<file path="src/rtl/mirror_check_seq_if.sv">
// ----------------------------------------------------------------------------
// mirror_check_seq_if
// Bundles the input and result handshakes of mirror_check_seq.
//
// Parameter:
//   W          half-width of in_data (number of mirrored bit pairs)
//
// Signals (direction seen from the checker, i.e. the slave modport):
//   in_valid   in   in_data is valid
//   in_ready   out  checker accepts in_data this cycle
//   in_data    in   {b, a}; a = in_data[W-1:0], b = in_data[2W-1:W]
//   out_valid  out  result fields are valid
//   out_ready  in   consumer accepts the result
//   out        out  1 = every checked pair equal
//   mism_cnt   out  number of mismatching pairs among the checked pairs
//   first_idx  out  lowest mismatching pair index, 0 if none
//   busy       out  comparison in progress
//
// Handshake rule (both channels): a transfer happens on a rising clock edge
// where valid and ready are both 1. The producer holds data stable while
// valid is high and not yet taken; ready never depends combinationally on
// valid.
// ----------------------------------------------------------------------------
interface mirror_check_seq_if #(
    parameter int W = 5
);
    localparam int CW = $clog2(W + 1);
    localparam int IW = (W > 1) ? $clog2(W) : 1;

    logic            in_valid;
    logic            in_ready;
    logic [2*W-1:0]  in_data;
    logic            out_valid;
    logic            out_ready;
    logic            out;
    logic [CW-1:0]   mism_cnt;
    logic [IW-1:0]   first_idx;
    logic            busy;

    modport master (
        output in_valid, in_data, out_ready,
        input  in_ready, out_valid, out, mism_cnt, first_idx, busy
    );

    modport slave (
        input  in_valid, in_data, out_ready,
        output in_ready, out_valid, out, mism_cnt, first_idx, busy
    );
endinterface

</file>
<file path="src/rtl/mirror_check_seq.sv">
// ----------------------------------------------------------------------------
// mirror_check_seq
// Sequential mirror checker: captures a 2W-bit word {b, a} and compares the
// pairs (a[k], b[k]) CHUNK at a time, reporting whether all checked pairs
// match, how many mismatch, and the lowest mismatching index.
//
// Parameters:
//   W           number of mirrored bit pairs (>= 1)
//   CHUNK       pairs compared per cycle (1..W, divides W)
//   EARLY_EXIT  1 = finish after the first chunk that holds a mismatch
//
// Ports:
//   clk          rising-edge clock
//   rst          synchronous active-high reset
//   bus          mirror_check_seq_if.slave (input word, result, busy)
//   dbg_state_o  current FSM state (IDLE=0, CHECK=1, DONE=2)
//
// Handshake rule: see mirror_check_seq_if. in_ready is high only in IDLE
// (and low while rst is high); out_valid is high only in DONE.
// ----------------------------------------------------------------------------
module mirror_check_seq #(
    parameter int W          = 5,
    parameter int CHUNK      = 1,
    parameter bit EARLY_EXIT = 1'b0
) (
    input  logic                clk,
    input  logic                rst,
    mirror_check_seq_if.slave   bus,
    output logic [1:0]          dbg_state_o
);

    localparam int NCH = W / CHUNK;
    localparam int CW  = $clog2(W + 1);
    localparam int IW  = (W > 1) ? $clog2(W) : 1;
    localparam int PW  = (NCH > 1) ? $clog2(NCH) : 1;

    generate
        if (W < 1 || CHUNK < 1 || CHUNK > W || (W % CHUNK) != 0) begin : g_bad_params
            $error("mirror_check_seq: illegal W/CHUNK combination");
        end
    endgenerate

    typedef enum logic [1:0] {
        IDLE  = 2'd0,
        CHECK = 2'd1,
        DONE  = 2'd2
    } state_t;

    state_t          state_q, state_d;
    logic [2*W-1:0]  data_q, data_d;
    logic [PW-1:0]   ptr_q, ptr_d;
    logic [CW-1:0]   acc_q, acc_d;        // running mismatch count
    logic [IW-1:0]   idx_q, idx_d;        // running first mismatch index
    logic            found_q, found_d;    // idx_q holds a real mismatch
    logic            res_out_q, res_out_d;
    logic [CW-1:0]   res_cnt_q, res_cnt_d;
    logic [IW-1:0]   res_idx_q, res_idx_d;

    logic [W-1:0]    diff;
    logic [CW-1:0]   pop;
    logic            hit;
    logic [IW-1:0]   hit_idx;
    logic [CW-1:0]   acc_sum;
    logic            accept;
    logic            last_chunk;

    // Mismatches inside the chunk selected by ptr_q. Scanning k upward means
    // the first hit is the lowest index in the chunk; because chunks are
    // visited in ascending order it is also the lowest index overall.
    always_comb begin
        diff    = data_q[W-1:0] ^ data_q[2*W-1:W];
        pop     = '0;
        hit     = 1'b0;
        hit_idx = '0;
        for (int k = 0; k < W; k++) begin
            if ((k / CHUNK) == int'(ptr_q) && diff[k]) begin
                pop = pop + CW'(1);
                if (!hit) begin
                    hit     = 1'b1;
                    hit_idx = IW'(k);
                end
            end
        end
    end

    assign acc_sum    = acc_q + pop;
    assign last_chunk = (ptr_q == PW'(NCH - 1));
    assign accept     = bus.in_valid && bus.in_ready;

    always_comb begin
        state_d   = state_q;
        data_d    = data_q;
        ptr_d     = ptr_q;
        acc_d     = acc_q;
        idx_d     = idx_q;
        found_d   = found_q;
        res_out_d = res_out_q;
        res_cnt_d = res_cnt_q;
        res_idx_d = res_idx_q;
        case (state_q)
            IDLE: begin
                if (accept) begin
                    data_d  = bus.in_data;
                    ptr_d   = '0;
                    acc_d   = '0;
                    idx_d   = '0;
                    found_d = 1'b0;
                    state_d = CHECK;
                end
            end
            CHECK: begin
                acc_d = acc_sum;
                ptr_d = ptr_q + PW'(1);
                if (!found_q && hit) begin
                    found_d = 1'b1;
                    idx_d   = hit_idx;
                end
                if (last_chunk || (EARLY_EXIT && hit)) begin
                    // Result registers are separate from the accumulators
                    // so the previous result stays visible during CHECK.
                    state_d   = DONE;
                    res_cnt_d = acc_sum;
                    res_out_d = (acc_sum == '0);
                    res_idx_d = found_q ? idx_q : hit_idx;
                end
            end
            DONE: begin
                if (bus.out_ready) begin
                    state_d = IDLE;
                end
            end
            default: state_d = IDLE;
        endcase
    end

    always_ff @(posedge clk) begin
        if (rst) begin
            state_q   <= IDLE;
            data_q    <= '0;
            ptr_q     <= '0;
            acc_q     <= '0;
            idx_q     <= '0;
            found_q   <= 1'b0;
            res_out_q <= 1'b0;
            res_cnt_q <= '0;
            res_idx_q <= '0;
        end else begin
            state_q   <= state_d;
            data_q    <= data_d;
            ptr_q     <= ptr_d;
            acc_q     <= acc_d;
            idx_q     <= idx_d;
            found_q   <= found_d;
            res_out_q <= res_out_d;
            res_cnt_q <= res_cnt_d;
            res_idx_q <= res_idx_d;
        end
    end

    assign bus.in_ready  = (state_q == IDLE) && !rst;
    assign bus.out_valid = (state_q == DONE);
    assign bus.busy      = (state_q == CHECK);
    assign bus.out       = res_out_q;
    assign bus.mism_cnt  = res_cnt_q;
    assign bus.first_idx = res_idx_q;
    assign dbg_state_o   = state_q;

endmodule

</file>
<file path="src/flat_wrapper.sv">
// flat-port wrapper written by rule: the top's interface ports become plain ports
module mirror_check_seq_flat 
#(
    parameter int W          = 5,
    parameter int CHUNK      = 1,
    parameter bit EARLY_EXIT = 1'b0
)
  (clk, rst, dbg_state_o, bus_in_valid, bus_in_data, bus_out_ready, bus_in_ready, bus_out_valid, bus_out, bus_mism_cnt, bus_first_idx, bus_busy);
  mirror_check_seq_if #(.W(W)) bus_i ();
  input  logic clk;
  input  logic rst;
  output logic [1:0] dbg_state_o;
  input wire logic [$bits(bus_i.in_valid)-1:0] bus_in_valid;
  input wire logic [$bits(bus_i.in_data)-1:0] bus_in_data;
  input wire logic [$bits(bus_i.out_ready)-1:0] bus_out_ready;
  output wire logic [$bits(bus_i.in_ready)-1:0] bus_in_ready;
  output wire logic [$bits(bus_i.out_valid)-1:0] bus_out_valid;
  output wire logic [$bits(bus_i.out)-1:0] bus_out;
  output wire logic [$bits(bus_i.mism_cnt)-1:0] bus_mism_cnt;
  output wire logic [$bits(bus_i.first_idx)-1:0] bus_first_idx;
  output wire logic [$bits(bus_i.busy)-1:0] bus_busy;
  assign bus_i.in_valid = bus_in_valid;
  assign bus_i.in_data = bus_in_data;
  assign bus_i.out_ready = bus_out_ready;
  assign bus_in_ready = bus_i.in_ready;
  assign bus_out_valid = bus_i.out_valid;
  assign bus_out = bus_i.out;
  assign bus_mism_cnt = bus_i.mism_cnt;
  assign bus_first_idx = bus_i.first_idx;
  assign bus_busy = bus_i.busy;
  mirror_check_seq #(.W(W), .CHUNK(CHUNK), .EARLY_EXIT(EARLY_EXIT)) u_core (.clk(clk), .rst(rst), .bus(bus_i), .dbg_state_o(dbg_state_o));
endmodule
</file>
<file path="config.mk">
export PLATFORM = ihp-sg13g2
export DESIGN_NAME = mirror_check_seq_flat
export DESIGN_NICKNAME = d
export VERILOG_FILES = /design/src/rtl/mirror_check_seq_if.sv /design/src/rtl/mirror_check_seq.sv /design/src/flat_wrapper.sv
export SDC_FILE = /design/constraint.sdc
export NUM_CORES = 1
export LEC_CHECK = 0
export BUFFER_PORTS_ARGS = -buffer_cell sg13g2_buf_2
export CORE_ASPECT_RATIO = 1.5
export CORE_MARGIN = 25
export CORE_UTILIZATION = 25
export CTS_CLUSTER_SIZE = 8
export DETAILED_ROUTE_END_ITERATION = 8
export HOLD_SLACK_MARGIN = 0.02
export MAX_ROUTING_LAYER = Metal4
export PLACE_DENSITY_LB_ADDON = 0.2
export SETUP_SLACK_MARGIN = 0.15
export SYNTH_ARGS = -nofsm -noshare
export SYNTH_HDL_FRONTEND = slang
export SYNTH_SLANG_ARGS = --single-unit
export TNS_END_PERCENT = 100
</file>
<file path="constraint.sdc">
create_clock -name clk -period 2.2 [get_ports clk]
set_clock_uncertainty 0.15 [all_clocks]
set_input_delay 0.33 -clock clk [delete_from_list [all_inputs] [get_ports clk]]
set_output_delay 0.33 -clock clk [all_outputs]
set_load 0.01 [all_outputs]
</file>
==> results_dict.tcl, run 1 <==
set metrics [dict create \
    hold_buffers 0 \
    drtPass1Iterations 4 \
    cts_tree "done" \
    io_buffers 25 \
    top_layer_used "Metal4" \
    start_util 0.2612 \
    crit_type "reg -> reg" \
    cts_setup_buffers 0 \
    postCtsResizedCells 0 \
    ys_warn_count 1 \
    routed_via_density 5.479 \
    grt_max_degree 9 \
    grt_pass1_wl_um 9165 \
    rows 34 \
    leakagePower_nw 496.8 \
    path_max_fanout 8 \
    cp_cell_sequence "nand2_2, inv_4, nand3_1, buf_1, nor4_1, nand3_1, nand3_1" \
    synth_area_um2 2965 \
    fin_crit_sh 0.6746 \
    hold_viol_final 0 \
    metal4_length_um 2 \
    crit_path_frequent_cell "nand3_1" \
    maxCapViolCount 0 \
    status "finished, final reports clean" \
    syn_inst 178 \
    ys_ff_latch 29 \
    max_stage_delay_ps 280 \
    syn_to_final_growth_pct 18.11 \
    crit_path_start_kind "register" \
    hpwl_um 4528 \
    critical_path.slowest_cell "dfrbpq_1" \
    num_antenna_cells 0 \
    yosysTopAreaCellShare 0.4792 \
    synth_area_leaders "dfrbpq_1, mux2_1, o21ai_1, nand3_1, nor2b_1" \
    die_w_um 138.9 \
    avgSynthCellArea_um2 16.66 \
    wirelength_um 5741 \
    clock_path_buffers 2 \
    fmax_mhz 673.8 \
    die_h_um 183.4 \
    dieArea_um2 25470 \
    grt_pass1_vias 1436 \
    ys_seq_area_frac 0.4792 \
    fin_nets 255 \
    min_period_ps 1484 \
    p_total_w 0.001187 \
    drc 0 \
    final_cell_area_um2 3502 \
    cp_data_arrival_time_ps 1440 \
    hp-class "in -> reg" \
    drv_fanout 0 \
    grt.overflow.total 0 \
    drt.antenna.violating_nets 0 \
    path_clk_slew_ps 40 \
    rsz0062_at_grt "false" \
    cts_made_buffers 9 \
    ir_worst_vdd_mv 2.559 \
    crit_required_ps 2160 \
    clk_latency_ps 220 \
    tns_ps 0 \
    place_area_um2 3355 \
    cp-end-kind "register" \
    layout-drive-gt1-share 0.1736 \
    nFillCells 784 \
    wl_metal2_um 3392 \
    wl_metal3_um 2346 \
    gp_congestion 0.5875 \
    setup_viol 0 \
    power.density_nw_per_um2 338.9 \
    maxSlewViolCount 0 \
    slew_headroom 0.9045 \
    synthDistinctLibCells 34 \
    wl_per_cell_um 23.72 \
    antenna_found_initial 0 \
    first_iter_violations 52 \
    pin_count 26 \
    dr_total_vias 1326 \
    tightestPinTransition_ps 239.4 \
    clock-root-buffer "buf_4" \
    yosys.area.top_type "dfrbpq_1" \
    htree_levels 3 \
    n_tap_cell 0 \
    core-area_um2 11350 \
    cts.sinks 29 \
    globalRouteTotalUtil 0.04642 \
]
-- flip-flops by register name, summed over array words and instances (netlist names) --
name,flops
u_core.ptr_q,3
u_core.bus.out,1
u_core.found_q,1
u_core.dbg_state_o,2
u_core.data_q,10
u_core.bus.mism_cnt,3
u_core.acc_q,3
u_core.idx_q,3
u_core.bus.first_idx,3
-- critical path: cells and delay by family, from the launching register on --
kind | cells | cell delay [ps]
buffers and inverters | 2 | 260
DFF | 1 | 280
and+or+nand+nor | 5 | 690
-- where the power goes --
group	internal [W]	switching [W]	total, W
combinational	0.0000567	0.0000759	0.000133
sequential	0.000751	0.0000175	0.000769
clock	0.000153	0.000132	0.000285
-- path summary, 6_finish.rpt --
path	from	to	slack (ps)	cells past startpoint
setup / recovery	u_core.dbg_state_o[0]	u_core.bus.out	720	7
hold / removal	rst	u_core.bus.mism_cnt[1]	130	2
setup reg to reg	u_core.dbg_state_o[0]	u_core.bus.out	720	7
hold reg to reg	u_core.bus.first_idx[1]	u_core.bus.first_idx[1]	150	2
-- kinds of logic (layout without fill, tap and decap cells) --
| logic type | count (synthesis) | after routing | synth area share |
|---|---|---|---|
| flip-flops | 29 | 29 | 0.4792 |
| XOR/XNOR | 5 | 5 | 0.02448 |
| other | 1 | 29 | 0.002448 |
| AND/OR/NAND/NOR | 79 | 79 | 0.2515 |
| multiplexers | 11 | 11 | 0.06732 |
| buffers and inverters | 16 | 52 | 0.04957 |
| AO/OA/AOI/OAI | 37 | 37 | 0.1254 |
-- cell usage after synthesis --
cell,number
a21o_1,4
a21oi_1,11
a21oi_2,1
a221oi_1,2
a22oi_1,3
and2_1,3
and3_1,2
buf_1,5
buf_2,2
buf_4,4
dfrbpq_1,29
inv_1,3
inv_2,1
inv_4,1
mux2_1,11
nand2_1,8
nand2_2,1
nand2b_1,6
nand3_1,13
nand3b_1,5
nor2_1,10
nor2_2,1
nor2b_1,13
nor3_1,8
nor3_2,1
nor4_1,2
nor4_2,1
o21ai_1,16
or2_1,3
or3_1,1
or3_2,1
tiehi,1
xnor2_1,2
xor2_1,3
-- metal layers --
layer,track usage,vias up
Metal5,-,-
Metal4,0,0
Metal3,0.04909,2
Metal2,0.08938,578
Metal1,-,746
-- metrics by stage --
step	cells	hold WS (ps)	setup slack, ps	util
floorplan	206	130.1	973.6	-
global placement	230	144.7	653.1	0.2956
detailed placement	230	145.8	647.7	0.2956
CTS	242	125.1	709.1	0.3085
global route	242	120.1	576.0	0.3085
finish	242	127.8	715.8	0.3085
-- cell type report --
type / count / area, um^2 / share of cell area
sequential: 29 / 1421 / 0.4057
clock buffer: 9 / 130.6 / 0.03731
multi-input combinational: 132 / 1390 / 0.3969
clock inverter: 3 / 16.33 / 0.004663
timing repair buffer: 35 / 299.4 / 0.08549
tie: 29 / 210.5 / 0.06010
inverter: 5 / 34.47 / 0.009845
-- layout by cell type, fill, tap and decap left out, types with 4 or more instances in the layout --
cell type / instances
mux2_1: 11
nor2_1: 10
o21ai_1: 16
buf_2: 25
nand2b_1: 6
inv_1: 6
tiehi: 29
nand2_1: 8
nor2b_1: 13
a21oi_1: 11
buf_4: 9
nor3_1: 8
buf_1: 10
a21o_1: 4
dfrbpq_1: 29
nand3b_1: 5
nand3_1: 13
Note: power is estimated with default switching activity, not from simulation.
==> run 2: changes to the inputs <==
==> constraint.sdc (replaced) <==
create_clock -name clk -period 1.5 [get_ports clk]
set_clock_uncertainty 0.15 [all_clocks]
set_input_delay 0.225 -clock clk [delete_from_list [all_inputs] [get_ports clk]]
set_output_delay 0.225 -clock clk [all_outputs]
set_load 0.01 [all_outputs]
==> run 2 against run 1 <==
Compared with the run above: sequential share of layout area fell by 2.4 points; die area did not move; setup slack got worse by 470 ps; power rose by 49%.
==> results_dict.tcl, run 2 (synthesis gave the netlist of run 1 again) <==
set metrics [dict create \
    status "finished, final reports clean" \
    cts_tree "done" \
    hold_viol_final 0 \
    wl_per_cell_um 22.50 \
    largest_register_ffs 10 \
    layout-drive-gt1-share 0.1923 \
    grt_pass1_wl_um 9583 \
    hpwl_um 4490 \
    htree_levels 3 \
    hp-class "in -> reg" \
    die_h_um 183.4 \
    cts.sinks 29 \
    wl_metal3_um 2410 \
    cp_data_arrival_time_ps 1180 \
    globalRouteTotalUtil 0.04810 \
    ir_worst_vdd_mv 3.051 \
    dieArea_um2 25470 \
    clock-root-buffer "buf_4" \
    crit_required_ps 1430 \
    start_util 0.2612 \
    whs_ps 44.49 \
    crit_type "reg -> reg" \
    metal4_length_um 14 \
    io_buffers 25 \
    drv_fanout 0 \
    final_cell_area_um2 3730 \
    gp_congestion 0.5808 \
    layout_commonest_cell "tiehi" \
    clk_latency_ps 230 \
    largest_register "u_core.data_q" \
    fmax_mhz 798.8 \
    fin_nets 273 \
    clock_path_buffers 2 \
    tns_ps 0 \
    crit_path_start_kind "register" \
    fin_crit_sh 0.8346 \
    core-area_um2 11350 \
    wirelength_um 5849 \
    tightestPinTransition_ps 205.0 \
    min_period_ps 1252 \
    path_max_fanout 7 \
    maxCapViolCount 0 \
    grt_pass1_vias 1516 \
    place_inst 232 \
    place_area_um2 3373 \
    slew_headroom 0.9182 \
    cp-end-kind "register" \
    first_iter_violations 59 \
    drt.antenna.violating_nets 0 \
    drc 0 \
    maxSlewViolCount 0 \
    grt.overflow.total 0 \
    cts_made_buffers 9 \
    antenna_found_initial 0 \
    routed_via_density 5.423 \
    stdcell_count 260 \
    setup_viol 0 \
    num_antenna_cells 0 \
    rows 34 \
    wl_metal2_um 3423 \
    path_clk_slew_ps 40 \
    die_w_um 138.9 \
    power.density_nw_per_um2 473.8 \
    syn_to_final_growth_pct 25.83 \
    drtPass1Iterations 4 \
    pin_count 26 \
    rsz0062_at_grt "true" \
    dr_total_vias 1410 \
    layout_common_cells "tiehi, buf_2, dfrbpq_1" \
    grt_max_degree 9 \
    n_tap_cell 0 \
    leakagePower_nw 485.0 \
    post-route-util 0.3286 \
]
==> run 2: final cells by class <==
type                    count  area, um^2
clock buffers               9       130.6
fillers                   780        7620
flip-flops and latches     29        1424
inverters                   5       34.47
multi-input cells         132        1390
tie cells                  29       210.5
clock inverters             3       16.33
repair buffers             53       524.4
==> run 2: final timing paths <==
| kind | end | slack [ps] | startpoint | depth (start not counted) |
|---|---|---|---|---|
| setup / recovery | u_core.acc_q[1] | 250 | u_core.ptr_q[2] | 5 |
| hold / removal | u_core.data_q[7] | 40 | bus_in_data[7] | 2 |
| setup reg to reg | u_core.acc_q[1] | 250 | u_core.ptr_q[2] | 5 |
| hold reg to reg | u_core.bus.first_idx[1] | 140 | u_core.bus.first_idx[1] | 2 |
==> run 2: layer usage <==
layer,part of all wire,global-route usage,vias to the layer above
Metal1,-,-,781
Metal2,0.59,0.09260,624
Metal5,0,-,-
Metal3,0.41,0.05088,5
Metal4,0.0024,0,0
==> run 2: critical path, stage by stage (launching register included) <==
cell,delay (ps)
dfrbpq_1,240
buf_1,120
or3_1,130
and2_1,190
nand3_1,110
a221oi_1,170
==> run 2: through the flow <==
step | power [W] | setup WS [ps]
after floorplan | 0.001283 | 320.6
after global placement | 0.001339 | 52.65
after detailed placement | 0.001338 | 57.43
after CTS | 0.001771 | 193.2
after global routing | 0.001857 | 122.3
final | 0.001767 | 248.1
==> run 2: timing repair <==
item | in CTS | in global routing
hold buffers | 1 | 8
pin swaps | 1 | 2
setup buffers | 4 | 3
gates resized for setup | 0 | 4
setup endpoints to repair | 6 | 10
endpoints found under the hold margin | 1 | 8
==> run 2: report_power, final <==
| part | switching [W] | total [W] | internal, W |
|---|---|---|---|
| combinational | 0.000117 | 0.000219 | 0.000103 |
| clock | 0.000194 | 0.000419 | 0.000225 |
| sequential | 0.0000261 | 0.00113 | 0.00110 |
